===== config.mk =====
export PLATFORM = asap7
export DESIGN_NAME = sequence_display_flat
export DESIGN_NICKNAME = d
export VERILOG_FILES = /design/src/rtl/memory_game_pkg.sv /design/src/rtl/sequence_display_if.sv /design/src/rtl/dwell_timer.sv /design/src/rtl/sequence_display.sv /design/src/flat_wrapper.sv
export SDC_FILE = /design/constraint.sdc
export NUM_CORES = 1
export LEC_CHECK = 0
export ABC_AREA = 1
export BUFFER_PORTS_ARGS = -buffer_cell BUFx4_ASAP7_75t_R
export CAP_MARGIN = 20
export CORE_MARGIN = 1.2
export CORE_UTILIZATION = 54
export CORNER = TC
export DETAILED_ROUTE_END_ITERATION = 10
export HOLD_SLACK_MARGIN = 8.0
export PLACE_DENSITY_LB_ADDON = 0.2
export REMOVE_ABC_BUFFERS = 1
export SKIP_LAST_GASP = 1
export SYNTH_ARGS = -nofsm -noshare
export SYNTH_HDL_FRONTEND = slang
export SYNTH_SLANG_ARGS = --single-unit

===== constraint.sdc =====
# times in ps, capacitances in fF
create_clock -name clk -period 500 [get_ports clk]
set_clock_uncertainty 15 [all_clocks]
set_input_delay 75 -clock clk [delete_from_list [all_inputs] [get_ports clk]]
set_output_delay 75 -clock clk [all_outputs]
set_load 2 [all_outputs]

===== src/rtl/memory_game_pkg.sv =====
// Shared widths, limits and the display state encoding for the memory game.
// Imported by the sequence display and by the feedback and player-input logic.
package memory_game_pkg;

    localparam int ADDR_W  = 4;
    localparam int DATA_W  = 4;
    localparam int MAX_LEN = 16;
    localparam int LEN_W   = 5;
    localparam int IDX_W   = 5;
    localparam int TIMER_W = 27;

    typedef enum logic [2:0] {
        IDLE,
        FETCH,
        LOAD,
        SHOW,
        GAP
    } display_state_t;

    // Requested lengths above MAX_LEN play the whole sequence memory.
    function automatic logic [LEN_W-1:0] clamp_len(input logic [LEN_W-1:0] len);
        return (len > LEN_W'(MAX_LEN)) ? LEN_W'(MAX_LEN) : len;
    endfunction

endpackage


===== src/rtl/sequence_display_if.sv =====
// Control, sequence-memory and LED signals of the sequence display.
// The block itself takes the slave side; the game controller takes the master side.
interface sequence_display_if;
    import memory_game_pkg::*;

    logic              start;
    logic [LEN_W-1:0]  length;
    logic [DATA_W-1:0] bram_data;
    logic [ADDR_W-1:0] addr;
    logic [DATA_W-1:0] leds;
    logic              busy;
    logic              done;

    modport master (
        output start, length, bram_data,
        input  addr, leds, busy, done
    );

    modport slave (
        input  start, length, bram_data,
        output addr, leds, busy, done
    );

endinterface


===== src/rtl/dwell_timer.sv =====
// Saturating dwell counter: expired is high once terminal+1 cycles have elapsed
// since the last clear, and stays high until the next clear.
module dwell_timer
    import memory_game_pkg::*;
(
    input  logic               clk,
    input  logic               rst,
    input  logic               clear,
    input  logic [TIMER_W-1:0] terminal,
    output logic               expired
);

    logic [TIMER_W-1:0] count;

    assign expired = (count == terminal);

    // NOTE: registers are updated with <= so every flop samples pre-edge values.
    always_ff @(posedge clk) begin
        if (rst || clear) begin
            count <= '0;
        end else if (!expired) begin
            count <= count + TIMER_W'(1);
        end
    end

endmodule


===== src/rtl/sequence_display.sv =====
// Plays the first `length` entries of the sequence memory on the LEDs,
// each shown for SHOW_CYCLES and followed by GAP_CYCLES of blank.
module sequence_display
    import memory_game_pkg::*;
#(
    parameter int SHOW_CYCLES = 62_500_000,
    parameter int GAP_CYCLES  = 12_500_000
) (
    input  logic               clk,
    input  logic               rst,
    sequence_display_if.slave  bus
);

    localparam logic [TIMER_W-1:0] SHOW_TC = TIMER_W'(SHOW_CYCLES - 1);
    localparam logic [TIMER_W-1:0] GAP_TC  = TIMER_W'(GAP_CYCLES - 1);

    display_state_t     state, next_state;
    logic [IDX_W-1:0]   index;
    logic [LEN_W-1:0]   len_q;
    logic [LEN_W-1:0]   start_len;
    logic               last_elem;
    logic               timer_clear;
    logic               timer_expired;
    logic [TIMER_W-1:0] timer_tc;

    assign start_len = clamp_len(bus.length);
    assign last_elem = (index == len_q - LEN_W'(1));

    dwell_timer u_dwell_timer (
        .clk      (clk),
        .rst      (rst),
        .clear    (timer_clear),
        .terminal (timer_tc),
        .expired  (timer_expired)
    );

    // NOTE: every output of this block gets a default first so no latch is inferred.
    always_comb begin
        next_state  = state;
        timer_clear = 1'b1;
        timer_tc    = SHOW_TC;
        case (state)
            IDLE:  if (bus.start && start_len != '0) next_state = FETCH;
            FETCH: next_state = LOAD;
            LOAD:  next_state = SHOW;
            SHOW: begin
                timer_clear = timer_expired;
                if (timer_expired) next_state = GAP;
            end
            GAP: begin
                timer_tc    = GAP_TC;
                timer_clear = timer_expired;
                if (timer_expired) next_state = last_elem ? IDLE : FETCH;
            end
            default: next_state = IDLE;
        endcase
    end

    // The address for an element is registered on the edge entering FETCH,
    // so the memory sees it during FETCH and returns data during LOAD.
    always_ff @(posedge clk) begin
        if (rst) begin
            state    <= IDLE;
            index    <= '0;
            len_q    <= '0;
            bus.addr <= '0;
            bus.leds <= '0;
            bus.busy <= 1'b0;
            bus.done <= 1'b0;
        end else begin
            state    <= next_state;
            bus.done <= 1'b0;
            case (state)
                IDLE: begin
                    if (bus.start) begin
                        if (start_len != '0) begin
                            index    <= '0;
                            len_q    <= start_len;
                            bus.addr <= '0;
                            bus.busy <= 1'b1;
                        end else begin
                            bus.done <= 1'b1;
                        end
                    end
                end
                LOAD: bus.leds <= bus.bram_data;
                SHOW: if (timer_expired) bus.leds <= '0;
                GAP: begin
                    if (timer_expired) begin
                        if (last_elem) begin
                            bus.busy <= 1'b0;
                            bus.done <= 1'b1;
                            bus.addr <= '0;
                        end else begin
                            index    <= index + IDX_W'(1);
                            bus.addr <= ADDR_W'(index + IDX_W'(1));
                        end
                    end
                end
                default: ;
            endcase
        end
    end

endmodule


===== src/flat_wrapper.sv =====
// flat-port wrapper written by rule: the top's interface ports become plain ports
module sequence_display_flat import memory_game_pkg::*;
#(
    parameter int SHOW_CYCLES = 62_500_000,
    parameter int GAP_CYCLES  = 12_500_000
)
  (clk, rst, bus_start, bus_length, bus_bram_data, bus_addr, bus_leds, bus_busy, bus_done);
  sequence_display_if bus_i ();
  input  logic clk;
  input  logic rst;
  input wire logic [$bits(bus_i.start)-1:0] bus_start;
  input wire logic [$bits(bus_i.length)-1:0] bus_length;
  input wire logic [$bits(bus_i.bram_data)-1:0] bus_bram_data;
  output wire logic [$bits(bus_i.addr)-1:0] bus_addr;
  output wire logic [$bits(bus_i.leds)-1:0] bus_leds;
  output wire logic [$bits(bus_i.busy)-1:0] bus_busy;
  output wire logic [$bits(bus_i.done)-1:0] bus_done;
  assign bus_i.start = bus_start;
  assign bus_i.length = bus_length;
  assign bus_i.bram_data = bus_bram_data;
  assign bus_addr = bus_i.addr;
  assign bus_leds = bus_i.leds;
  assign bus_busy = bus_i.busy;
  assign bus_done = bus_i.done;
  sequence_display #(.SHOW_CYCLES(SHOW_CYCLES), .GAP_CYCLES(GAP_CYCLES)) u_core (.clk(clk), .rst(rst), .bus(bus_i));
endmodule

Yosys cells after proc, flatten, opt, wreduce, memory -nomap -nowiden --
Index checks and enable logic that the tools add are counted. W data, S select, Z words.
Word-level totals: flip-flop bits (word level) 50, output and inout bits 10, logic and storage cells 68
Cells by class: add/subtract/negate cells 3, order comparisons 1, eq/ne operators 13, multiplexer cells 30, reductions and logical operators 13
Operators by type and width (number):
- $add A27 B1 Y27 const B | 1
- $eq A27 B26 Y1 | 1
- $mux W26 | 1
- $mux W5 | 5
- $mux W4 | 5
- $pmux W4 S2 | 2
- $pmux W3 S5 | 1
- $mux W1 | 10
- $pmux W5 S2 | 1
- $reduce_and A5 Y1 | 2
- $mux W3 | 3
- $ne A2 B2 Y1 const B | 4
- $eq A3 B2 Y1 const B | 2
- $ne A2 B1 Y1 const B | 3
- $reduce_and A3 Y1 | 2
- $add A5 B1 Y5 const B | 1
- $eq A5 B5 Y1 | 1
- $gt A5 B5 Y1 const B | 1
- $reduce_bool A5 Y1 | 1
- $sub A5 B1 Y5 const B | 1
- $pmux W1 S2 | 2
- $reduce_and A4 Y1 | 1
- $reduce_bool A2 Y1 | 2
- $eq A3 B1 Y1 const B | 1
- other kinds (6) | 6

Logic depth before layout (Yosys ltp) --
Gate-level depths: netlist (run 1).
depth in word-level cells 6, mapped depth 10

By module --
A second synthesis (run 1) with hierarchy kept.
Unflattened totals: cells, all modules 508, area, all modules 62.300 um2
Modules (own cells, without submodules):
- dwell_timer | instances 1, cells each 323, area each 40.707 um2, sequential area each 7.873 um2
- sequence_display | instances 1, cells each 185, area each 21.593 um2, sequential area each 6.707 um2

Worst setup path before layout (run 1) --
OpenSTA, ideal clock, no wires.
path type register -> register, from reg u_core.state[0], to reg u_core.u_dwell_timer.count[5], library setup time 20.0 ps, data arrival time 301.0 ps, setup slack 164.0 ps, cell stages (with the launch flop) 10, clock period less this slack 336.0 ps, cells stage by stage DFFHQNx1 AND2x4 NAND2x2 INVx4 OAI21x1 INVx2 NOR3x2 AOI211x1 BUFx6f AND3x4
On the way: word-level cells in the longest chain between the ends 5
RTL lines:
- start: declaration | RTL line sequence_display.sv:17 | display_state_t state, next_state;
- start signal: assignment | RTL line sequence_display.sv:71 | state <= next_state;
- $eq A3 B3 Y1 | RTL line sequence_display.sv:42 | case (state)
- $mux W26 | RTL line sequence_display.sv:42
- $eq A27 B26 Y1 | RTL line dwell_timer.sv:15 | assign expired = (count == terminal);
- $mux W1 | RTL line sequence_display.sv:42
- $logic_or A1 B1 Y1 | RTL line dwell_timer.sv:19 | if (rst || clear) begin
- end signal: assignment | RTL line dwell_timer.sv:22 | count <= count + TIMER_W'(1);
- end: declaration | RTL line dwell_timer.sv:13 | logic [TIMER_W-1:0] count;
Several ways; a longest one is shown, not always the timed one. A chain may end at the register's enable or synchronous reset.

Final worst setup path (run 1) --
from reg u_core.state[2], to reg u_core.u_dwell_timer.count[12]
Same word-level chain as after synthesis.

==> reports/metrics.yaml, run 1 <==
timing:
  report.final.slew_viol_count: 0
  fmaxAchievable_mhz: 2560
  worstMarginPinSlew_ps: 142
  rsz0062_at_grt: "false"
  post-route-period-util_pct: 78.3
  report.final.setup_viol: 0
  final-hold-violation-count: 0
  worst_slew_margin_rel_pct: 55.6
  layout_min_cycle_time_ps: 391
  hold-worst-slack_ps: 32.5
  worst_slack_ps: 109
  setup-tns-final_ps: 0
worst_setup_path:
  cp.arrival_ps: 422
  setup.worst_path.end: "u_core.u_dwell_timer.count[12]"
  setup.worst_path.end_class: "flop"
  critical_path_class: "flop to flop"
  regToRegStartpoint: "u_core.state[2]"
  critical_path_required_ps: 531
  timing.critical_path.from: "u_core.state[2]"
  timing.reg2reg.setup_slack_ps: 109
  crit_path_launch_type: "flop"
  critical_path_peak_fanout: 15
  crit-reg2reg-capture: "u_core.u_dwell_timer.count[12]"
  worst_r2r_path_depth: 9
layout:
  diodes_inserted: 0
  layout.filler_cells: 456
  flow.area_growth_from_synthesis_pct: 8.75
  layout.nets: 406
  final_layout_size_suffix_gt1_share_pct: 23.3
  design_area_um2: 50.5
synth:
  post_synth_inst_count: 375
  synth_area_um2: 46.5
  synth.distinct_cells: 31
  netlist_top_cells_area: "DFFHQNx1_ASAP7_75t_R, NOR2x1_ASAP7_75t_R, NAND2x1_ASAP7_75t_R, INVx1_ASAP7_75t_R, NAND3x1_ASAP7_75t_R"
  postSynthAreaPerCell_um2: 0.124
  synth.yosys.seq_area_share_pct: 31.4
  synth-seq-cells: 50
  yosys.area.top_type_share_pct: 31.4
  synth.yosys.warnings: 1
  cell_taking_the_most_area_after_synthesis: "DFFHQNx1_ASAP7_75t_R"
routing:
  route.detailed.vias_per_inst: 6.28
  route.layer.m2.wl_um: 317
  detail_route.drc_violations: 0
  detail_route.first_pass.iterations: 3
  wl_m4_um: 49
  num_vias: 2893
  dr.first_iter.drc_count: 37
  routed_length_per_placed_instance_um: 1.51
  route.top_layer_used: "M5"
  drt-total-wl_um: 697
  drt.antenna.violating_nets: 0
  m3WireLength_um: 316
power_and_ir_drop:
  seq_power_share_pct: 44.0
  sw_frac_of_total_pct: 36.2
  clkPwrFrac_pct: 18.3
  cellPowerDensity_mw_per_mm2: 6510
  p_total_uw: 329
  portion_of_total_power_attributed_to_combinational_logic_pct: 37.7
  pint_uw: 210
  net_load_switching_power_uw: 119
  p_leak_uw: 0.0441
  worst_ir_drop_vdd_mv: 2.09
placement:
  dp_slack_ps: 113
  buffer_ports.inserted: 21
  placedInstanceArea_um2: 49.8
  detailed_place_hpwl_um: 556
  gp_congestion: 0.555
grt:
  maximum_number_of_pins_on_one_net_before_global_route_repair: 20
  vias_in_the_first_global_route: 2842
  grt_pass1_wl_um: 1230
  grt_ovf: 0
  globalRouteTotalUtil_pct: 6.69
clock_network:
  clk_latency_ps: 56
  clock_tree.htree_level_count: 2
  number_of_buffers_inserted_during_clock_tree_synthesis: 5
  cts.root.buffer_cell: "BUFx2_ASAP7_75t_R"
  clk_pin_slew_ps: 44
  ctsHoldBuffers: 0
  cts_tree: "done"
  ctsLongestPathBuffers: 2
  cts.repair_timing.setup_buffer_count: 0
  cts-resized-gates: 0
  cts.sink_count: 50
die:
  rows: 33
  core_area_um2: 82.3
  top_level_ports: 22
  die_height_um: 11.7
  dieWidth_um: 11.7
  dieArea_um2: 136
  initial_core_util_pct: 56.5
run:
  maxCapViolations: 0
outcome:
  run_status: "completed"
worst_hold_path:
  timing.hold.worst.class: "input pin to flop"
[sequential cells by signal, summed over array words and instances, names as in the netlist]
name / count
u_core.u_dwell_timer.count: 27
u_core.index: 5
u_core.state: 3
u_core.bus.addr: 4
u_core.bus.leds: 4
u_core.len_q: 5
u_core.bus.busy: 1
u_core.bus.done: 1
[layer usage]
layer	vias to the layer above	GRT usage (%)
M1	1229	-
M2	1539	16.7
M3	108	12.8
M4	17	1.71
M5	0	1.31
M6	0	0
M7	-	0
[how the worst min path moves through the flow]
| stage | slack (ps) | start | to | cells past startpoint |
|---|---|---|---|---|
| after floorplan | 44 | u_core.len_q[4] | u_core.len_q[4] | 1 |
| after global placement | 47 | u_core.len_q[4] | u_core.len_q[4] | 1 |
| after detailed placement | 48 | u_core.len_q[4] | u_core.len_q[4] | 1 |
| after CTS | 32 | rst | u_core.index[1] | 2 |
| after global routing | 31 | rst | u_core.index[1] | 2 |
| final | 32 | rst | u_core.bus.addr[1] | 2 |
[power groups by stage]
stage          Clock, uW  Combinational, uW  Sequential [uW]
5_1_grt             65.1                131              145
2_1_floorplan          0                105              149
4_1_cts             61.8                125              145
6_report            60.1                124              145
3_5_place_dp           0                125              150
3_3_place_gp           0                124              150
[cells in the mapped netlist]
library cell	instances
BUFx3_ASAP7_75t_R	2
AND2x4_ASAP7_75t_R	1
NOR2x1_ASAP7_75t_R	45
AOI211x1_ASAP7_75t_R	1
AND4x1_ASAP7_75t_R	4
AND3x2_ASAP7_75t_R	1
NAND2x1_ASAP7_75t_R	42
OA211x2_ASAP7_75t_R	4
INVx4_ASAP7_75t_R	1
AO21x1_ASAP7_75t_R	13
BUFx6f_ASAP7_75t_R	2
OA21x2_ASAP7_75t_R	11
XOR2x2_ASAP7_75t_R	15
OR2x2_ASAP7_75t_R	1
AND3x1_ASAP7_75t_R	15
INVx2_ASAP7_75t_R	2
NAND3x1_ASAP7_75t_R	16
AOI21x1_ASAP7_75t_R	21
OR3x1_ASAP7_75t_R	7
AND5x1_ASAP7_75t_R	1
BUFx2_ASAP7_75t_R	6
NOR3x2_ASAP7_75t_R	1
DFFHQNx1_ASAP7_75t_R	50
AND3x4_ASAP7_75t_R	12
OAI21x1_ASAP7_75t_R	18
OR4x1_ASAP7_75t_R	1
NAND2x2_ASAP7_75t_R	1
AND2x2_ASAP7_75t_R	9
INVx1_ASAP7_75t_R	63
XNOR2x2_ASAP7_75t_R	3
NOR3x1_ASAP7_75t_R	6
[cell usage in the layout, fill, tap and decap left out, drive strengths merged]
cell	Yosys	routed
XNOR2	3	3
INV	66	66
NAND2	43	43
NOR3	7	7
OA21	11	11
OA211	4	4
DFFHQN	50	50
NOR2	45	45
OR2	1	1
AND4	4	4
XOR2	15	15
AND5	1	1
OR3	7	7
OAI21	18	18
AND2	10	10
AND3	28	28
AOI21	21	21
AO21	13	13
NAND3	16	16
BUF	10	30
AOI211	1	1
OR4	1	1
[area by class of cell]
| type | instances | area (um^2) | share of cell area, % |
|---|---|---|---|
| Inverter | 66 | 2.96 | 5.86 |
| Timing Repair Buffer | 22 | 2.29 | 4.53 |
| Multi-Input combinational cell | 249 | 28.0 | 55.5 |
| Tap cell | 66 | 1.92 | 3.81 |
| Sequential cell | 50 | 14.6 | 28.8 |
| Clock buffer | 8 | 0.758 | 1.50 |
[through the flow]
step	util, %	std cells
final	61.4	461
after CTS	61.4	461
after global routing	61.4	461
after detailed placement	60.5	453
after global placement	60.5	453
after floorplan	-	365
[critical path, stage by stage, from the launching register on]
cell                  delay (ps)
DFFHQNx1_ASAP7_75t_R          73
INVx1_ASAP7_75t_R             26
NAND2x2_ASAP7_75t_R           27
INVx4_ASAP7_75t_R             22
OAI21x1_ASAP7_75t_R           21
INVx2_ASAP7_75t_R             17
NOR3x2_ASAP7_75t_R            23
AOI211x1_ASAP7_75t_R          72
BUFx6f_ASAP7_75t_R            46
AND3x4_ASAP7_75t_R            31
[cell families (layout without fill, tap and decap cells)]
kind of cell | Yosys count | count (layout) | share of synthesized area [%]
AND/OR/NAND/NOR | 163 | 163 | 38.1
buffers and inverters | 76 | 96 | 8.31
AO/OA/AOI/OAI | 68 | 68 | 16.0
flip-flops | 50 | 50 | 31.4
XOR/XNOR | 18 | 18 | 6.21
(Power assumes the default switching activity.)
==> run 2, diff against run 1 <==
==> constraint.sdc (replaced) <==
# times in ps, capacitances in fF
create_clock -name clk -period 350 [get_ports clk]
set_clock_uncertainty 15 [all_clocks]
set_input_delay 52.5 -clock clk [delete_from_list [all_inputs] [get_ports clk]]
set_output_delay 52.5 -clock clk [all_outputs]
set_load 2 [all_outputs]
==> run 2 against run 1 <==
Net effect: setup slack worse by 100 ps; clock-buffer cell count down 1; register-to-register slack worse by 100 ps; routed wire length up 5.3%; clock power up 18%; combinational power up 51%; non-clock buffer count up 8; sequential share of layout area down 0.25 points; critical path depth up 1; final area up 0.87%; global-route usage up 0.091 points; critical path type unchanged; highest routed layer unchanged.
==> reports/metrics.yaml, run 2 (same netlist as run 1, synthesis figures left out) <==
outcome:
  run_status: "completed"
grt:
  grt_pass1_wl_um: 1220  # -1.2%
  maximum_number_of_pins_on_one_net_before_global_route_repair: 26  # +30%
  vias_in_the_first_global_route: 2723  # -4.2%
  globalRouteTotalUtil_pct: 6.78  # +0.091 points
  grt_ovf: 0  # unchanged
clock_network:
  cts-resized-gates: 0  # unchanged
  ctsLongestPathBuffers: 2  # unchanged
  cts_tree: "done"
  clk_latency_ps: 57  # about the same
  number_of_buffers_inserted_during_clock_tree_synthesis: 5  # unchanged
  cts.root.buffer_cell: "BUFx2_ASAP7_75t_R"
  cts.sink_count: 50  # unchanged
  clk_pin_slew_ps: 41  # -3 ps
  clock_tree.htree_level_count: 2  # unchanged
layout:
  layout.filler_cells: 463  # +1.5%
  final_layout_size_suffix_gt1_share_pct: 24.6  # +1.3 points
  flow.area_growth_from_synthesis_pct: 9.69
  final-seq-area_um2: 14.6  # unchanged
  diodes_inserted: 0  # unchanged
  finalCoreUtilization_pct: 62.0  # +0.53 points
  fin_cells: 468  # +1.5%
  layout.nets: 414  # +2.0%
  largest_register_ff_count: 27  # unchanged
  most-common-layout-cells: "INVx1_ASAP7_75t_R, DFFHQNx1_ASAP7_75t_R, NOR2x1_ASAP7_75t_R, NAND2x1_ASAP7_75t_R"
  layout.cells.most_common: "INVx1_ASAP7_75t_R"
  largest-register: "u_core.u_dwell_timer.count"
  multiInputGateArea_um2: 28.0  # unchanged
  leading_registers_by_flop_count: "u_core.u_dwell_timer.count (27), u_core.index (5), u_core.len_q (5)"
power_and_ir_drop:
  cellPowerDensity_mw_per_mm2: 9080  # +40%
  clkPwrFrac_pct: 15.3  # -3.0 points
  worst_ir_drop_vdd_mv: 3.56  # +71%
  pint_uw: 292  # +39%
  seq_power_share_pct: 44.4  # +0.4 points
  p_leak_uw: 0.0450  # +2.0%
  portion_of_total_power_attributed_to_combinational_logic_pct: 40.3  # +2.6 points
  net_load_switching_power_uw: 171  # +44%
  sw_frac_of_total_pct: 37.0  # +0.74 points
placement:
  dp_slack_ps: 18.3  # -95.1 ps
  buffer_ports.inserted: 21  # unchanged
  detailed_place_hpwl_um: 576  # +3.6%
  gp_congestion: 0.568  # +2.3%
  post-place-cells: 458  # +1.1%
worst_setup_path:
  critical_path_class: "flop to flop"
  worst_path_largest_cell_delay_ps: 73  # about the same
  crit_chain: "INVx1, NAND2x2, INVx4, OAI21x1, INVx2, NOR3x2, AOI211x1, BUFx6f, INVx2, NOR3x1"
  cp.arrival_ps: 385  # -37 ps
  setup.worst_path.end_class: "flop"
  critical_path_peak_fanout: 25  # +10
  crit_path_launch_type: "flop"
  critical_path.slowest_cell: "DFFHQNx1_ASAP7_75t_R"
  critical-path-top-cell-by-count: "INVx2_ASAP7_75t_R"
  critical_path_required_ps: 392  # -139 ps
timing:
  report.final.slew_viol_count: 0  # unchanged
  post-route-period-util_pct: 98.1  # +20 points
  rsz0062_at_grt: "false"
  fmaxAchievable_mhz: 2910  # +14%
  layout_min_cycle_time_ps: 343  # -47.8 ps
  final-hold-violation-count: 0  # unchanged
  worstMarginPinSlew_ps: 74.1  # -68.1 ps
  worst_slack_ps: 6.56  # -102 ps
  report.final.setup_viol: 0  # unchanged
  worst_slew_margin_rel_pct: 76.8  # +21 points
routing:
  dr.first_iter.drc_count: 50  # +35%
  detail_route.drc_violations: 0  # unchanged
  route.detailed.vias_per_inst: 6.29  # +0.31%
  drt.antenna.violating_nets: 0  # unchanged
  num_vias: 2946  # +1.8%
  detail_route.first_pass.iterations: 3  # unchanged
  drt-total-wl_um: 734  # +5.3%
  routed_length_per_placed_instance_um: 1.57  # +3.7%
worst_hold_path:
  timing.hold.worst.class: "input pin to flop"
die:
  initial_core_util_pct: 56.5  # unchanged
  die_height_um: 11.7  # unchanged
  top_level_ports: 22  # unchanged
  dieWidth_um: 11.7  # unchanged
  core_area_um2: 82.3  # unchanged
  rows: 33  # unchanged
  dieArea_um2: 136  # unchanged
run:
  maxCapViolations: 0  # unchanged
[run 2: layout make-up]
class,count,share of cell area [%]
Multi-Input combinational cell,249,55.0
Clock buffer,7,1.00
Inverter,66,5.80
Tap cell,66,3.77
Sequential cell,50,28.6
Timing Repair Buffer,30,5.83
[run 2: layer usage]
metal | wire length [um] | track usage (%) | vias to the layer above | part of all wire [%]
M1 | - | - | 1244 | -
M2 | 333 | 17.0 | 1586 | 45
M3 | 342 | 12.8 | 99 | 47
M4 | 44 | 1.74 | 17 | 6.0
M5 | 13 | 1.37 | 0 | 1.8
M6 | 0 | 0 | 0 | 0
M7 | 0 | 0 | - | 0
[run 2: through the flow]
stage                     hold WS (ps)  area [um^2]  total power, uW  setup TNS, ps
after floorplan                   32.2         45.6              363          -1516
after CTS                         9.22         50.7              463              0
after global routing              9.81         51.0              480              0
after global placement            47.2         50.2              396              0
final                             15.3         51.0              463              0
after detailed placement          47.1         50.2              397              0
[run 2: timing repair]
item	4_1_cts	5_1_grt
endpoints found under the setup margin	0	3
setup buffers	0	2
hold buffers	0	1
endpoints found under the hold margin	0	2
[run 2: power by group through the flow]
stage,sequential [uW],clock [uW],combinational (uW)
4_1_cts,206,73.2,183
5_1_grt,207,77.7,195
2_1_floorplan,213,0,149
3_3_place_gp,214,0,181
3_5_place_dp,215,0,183
6_report,206,70.7,187
[run 2: worst paths after layout]
check | from | slack, ps | cells past startpoint | endpoint
worst max-delay path | u_core.state[2] | 7 | 10 | u_core.u_dwell_timer.count[17]
worst min-delay path | bus_bram_data[1] | 15 | 4 | u_core.bus.leds[1]
worst max register to register | u_core.state[2] | 7 | 10 | u_core.u_dwell_timer.count[17]
worst min register to register | u_core.len_q[4] | 46 | 1 | u_core.len_q[4]
[run 2: critical path, delay by kind of cell (launching register included)]
family | cells | cell delay (ps)
AO/OA/AOI/OAI | 2 | 48
buffers and inverters | 5 | 118
AND/OR/NAND/NOR | 3 | 75
flip-flops | 1 | 73
==> run 3, diff against run 2 <==
--- a/config.mk
+++ b/config.mk
@@ -7,8 +7,6 @@
 export LEC_CHECK = 0
 export ABC_AREA = 1
 export BUFFER_PORTS_ARGS = -buffer_cell BUFx4_ASAP7_75t_R
-export CAP_MARGIN = 20
-export CORE_MARGIN = 1.2
 export CORE_UTILIZATION = 54
 export CORNER = TC
 export DETAILED_ROUTE_END_ITERATION = 10
==> constraint.sdc (replaced) <==
# times in ps, capacitances in fF
create_clock -name clk -period 382 [get_ports clk]
set_clock_uncertainty 15 [all_clocks]
set_input_delay 57.3 -clock clk [delete_from_list [all_inputs] [get_ports clk]]
set_output_delay 57.3 -clock clk [all_outputs]
set_load 2 [all_outputs]
==> run 3 against run 2 <==
Net effect: sequential share of layout area grew 0.082 points; via count shrank 0.51%; routed wire length shrank 2.9%; non-clock buffer count shrank 6; setup slack gained 21 ps; core utilization shrank 2.0 points; first-iteration DRC count shrank 26%; combinational power shrank 13%; critical path depth shrank 1; register-to-register slack gained 21 ps; maximum frequency shrank 3.0%.
==> reports/metrics.yaml, run 3 (same netlist as run 1, synthesis figures left out) <==
die:
  rows: 34  # +3.0%
  top_level_ports: 22  # unchanged
  initial_core_util_pct: 54.8  # -1.7 points
  core_area_um2: 84.8  # +3.0%
  dieArea_um2: 127  # -6.7%
  die_height_um: 11.3  # -3.4%
  dieWidth_um: 11.3  # -3.4%
timing:
  rsz0062_at_grt: "false"
  setup-tns-final_ps: 0  # unchanged
  final-hold-violation-count: 0  # unchanged
  layout_min_cycle_time_ps: 354  # +10.6 ps
  worstMarginPinSlew_ps: 110  # +36.1 ps
  worst_slack_ps: 28.0  # +21.4 ps
  fmaxAchievable_mhz: 2820  # -3.0%
  report.final.setup_viol: 0  # unchanged
  post-route-period-util_pct: 92.7  # -5.5 points
  worst_slew_margin_rel_pct: 65.6  # -11 points
  report.final.slew_viol_count: 0  # unchanged
power_and_ir_drop:
  worst_ir_drop_vdd_mv: 2.67  # -25%
  sw_frac_of_total_pct: 35.7  # -1.3 points
  cellPowerDensity_mw_per_mm2: 8710  # -4.2%
  portion_of_total_power_attributed_to_combinational_logic_pct: 36.8  # -3.5 points
  seq_power_share_pct: 42.7  # -1.7 points
  clkPwrFrac_pct: 20.5  # +5.2 points
  p_leak_uw: 0.0445  # -0.93%
  net_load_switching_power_uw: 158  # -7.8%
  pint_uw: 285  # -2.5%
worst_setup_path:
  critical_path_peak_fanout: 20  # -20%
  setup.worst_path.end_class: "flop"
  crit_path_launch_type: "flop"
  critical_path_required_ps: 427  # +35 ps
  timing.reg2reg.setup_slack_ps: 28  # +21 ps
  cp.arrival_ps: 399  # +14 ps
  critical_path_class: "flop to flop"
routing:
  routed_length_per_placed_instance_um: 1.54  # -2.0%
  route.detailed.vias_per_inst: 6.32  # +0.35%
  num_vias: 2931  # -0.51%
  detail_route.drc_violations: 0  # unchanged
  dr.first_iter.drc_count: 37  # -26%
  drt-total-wl_um: 713  # -2.9%
  detail_route.first_pass.iterations: 3  # unchanged
  drt.antenna.violating_nets: 0  # unchanged
grt:
  globalRouteTotalUtil_pct: 7.53  # +0.75 points
  grt_util_m4_pct: 1.87  # +0.14 points
  vias_in_the_first_global_route: 2769  # +1.7%
  grt_ovf: 0  # unchanged
  maximum_number_of_pins_on_one_net_before_global_route_repair: 21  # -19%
  m2_track_demand_over_resource_pct: 19.8  # +2.8 points
  gr-usage-m3_pct: 13.7  # +0.94 points
  grt_most_used_layer: "M2"
  grt_pass1_wl_um: 1240  # +2.1%
clock_network:
  cts-resized-gates: 0  # unchanged
  cts.sink_count: 50  # unchanged
  clk_pin_slew_ps: 46  # +5 ps
  cts.repair_timing.setup_buffer_count: 0  # unchanged
  cts_tree: "done"
  number_of_buffers_inserted_during_clock_tree_synthesis: 5  # unchanged
  ctsHoldBuffers: 0  # unchanged
  ctsLongestPathBuffers: 2  # unchanged
  clock_tree.htree_level_count: 2  # unchanged
  cts.root.buffer_cell: "BUFx2_ASAP7_75t_R"
  clk_latency_ps: 58  # about the same
placement:
  gp_congestion: 0.559  # -1.4%
  dp_slack_ps: 36.1  # +17.8 ps
  post-place-cells: 457  # -0.22%
  buffer_ports.inserted: 21  # unchanged
  detailed_place_hpwl_um: 571  # -0.87%
layout:
  fin_cells: 464  # -0.85%
  most-common-layout-cells: "INVx1_ASAP7_75t_R, DFFHQNx1_ASAP7_75t_R, NOR2x1_ASAP7_75t_R, NAND2x1_ASAP7_75t_R"
  largest-register: "u_core.u_dwell_timer.count"
  leading_registers_by_flop_count: "u_core.u_dwell_timer.count (27), u_core.index (5), u_core.len_q (5)"
  diodes_inserted: 0  # unchanged
  final_layout_size_suffix_gt1_share_pct: 23.5  # -1.1 points
  largest_register_ff_count: 27  # unchanged
  flow.area_growth_from_synthesis_pct: 9.38
  finalCoreUtilization_pct: 60.0  # -2.0 points
  layout.cells.most_common: "INVx1_ASAP7_75t_R"
  layout.nets: 408  # -1.4%
run:
  maxCapViolations: 0  # unchanged
outcome:
  run_status: "completed"
worst_hold_path:
  timing.hold.worst.class: "input pin to flop"
==> run 3: cell types whose count changed in the layout (fill, tap and decap cells not counted) <==
| cell | change |
|---|---|
| BUFx3_ASAP7_75t_R | -4 |
| BUFx2_ASAP7_75t_R | -2 |
| BUFx24_ASAP7_75t_R | +1 |
| BUFx6f_ASAP7_75t_R | -1 |
==> run 3: power groups by stage <==
| stage | combinational (uW) | clock, uW | sequential [uW] |
|---|---|---|---|
| after floorplan | 137 | 0 | 196 |
| after global placement | 162 | 0 | 196 |
| after detailed placement | 163 | 0 | 197 |
| after CTS | 163 | 92.2 | 189 |
| after global routing | 173 | 96.8 | 190 |
| final | 163 | 90.7 | 189 |
==> run 3: worst max-delay path, stage by stage, from the launching register on <==
cell and delay, ps:
DFFHQNx1_ASAP7_75t_R 75, AND2x4_ASAP7_75t_R 33, NAND2x2_ASAP7_75t_R 29, INVx4_ASAP7_75t_R 21
OAI21x1_ASAP7_75t_R 29, INVx2_ASAP7_75t_R 17, NOR3x2_ASAP7_75t_R 24, AOI211x1_ASAP7_75t_R 20
BUFx3_ASAP7_75t_R 44, AND3x4_ASAP7_75t_R 37
==> run 3: per-stage QoR <==
stage               instance area (um^2)  total power, uW  hold WS [ps]
floorplan                           45.6              332          37.0
detailed placement                  50.0              360          48.5
finish                              50.8              443          11.9
global route                        50.8              459          9.47
CTS                                 50.8              445          13.4
global placement                    50.0              359          47.9
==> run 3: layer usage <==
layer / up-vias / share of wire, % / wire length [um]
M7: - / 0 / 0
M6: 0 / 0 / 0
M5: 0 / 2.1 / 15
M4: 18 / 5.9 / 42
M3: 106 / 45 / 321
M2: 1575 / 47 / 334
M1: 1232 / - / -
==> run 3: area by class of cell <==
class	instances	area, um^2
clock buffer	7	0.875
fill	468	33.9
inverter	66	2.96
multi-input combinational	249	28.0
sequential	50	14.6
tap	68	1.98
timing repair buffer	24	2.41
==> run 3: final timing paths <==
path / start / end / cells past startpoint
max: u_core.state[0] / u_core.u_dwell_timer.count[13] / 9
max reg2reg: u_core.state[0] / u_core.u_dwell_timer.count[13] / 9
min: rst / u_core.bus.busy / 2
min reg2reg: u_core.len_q[4] / u_core.len_q[4] / 1
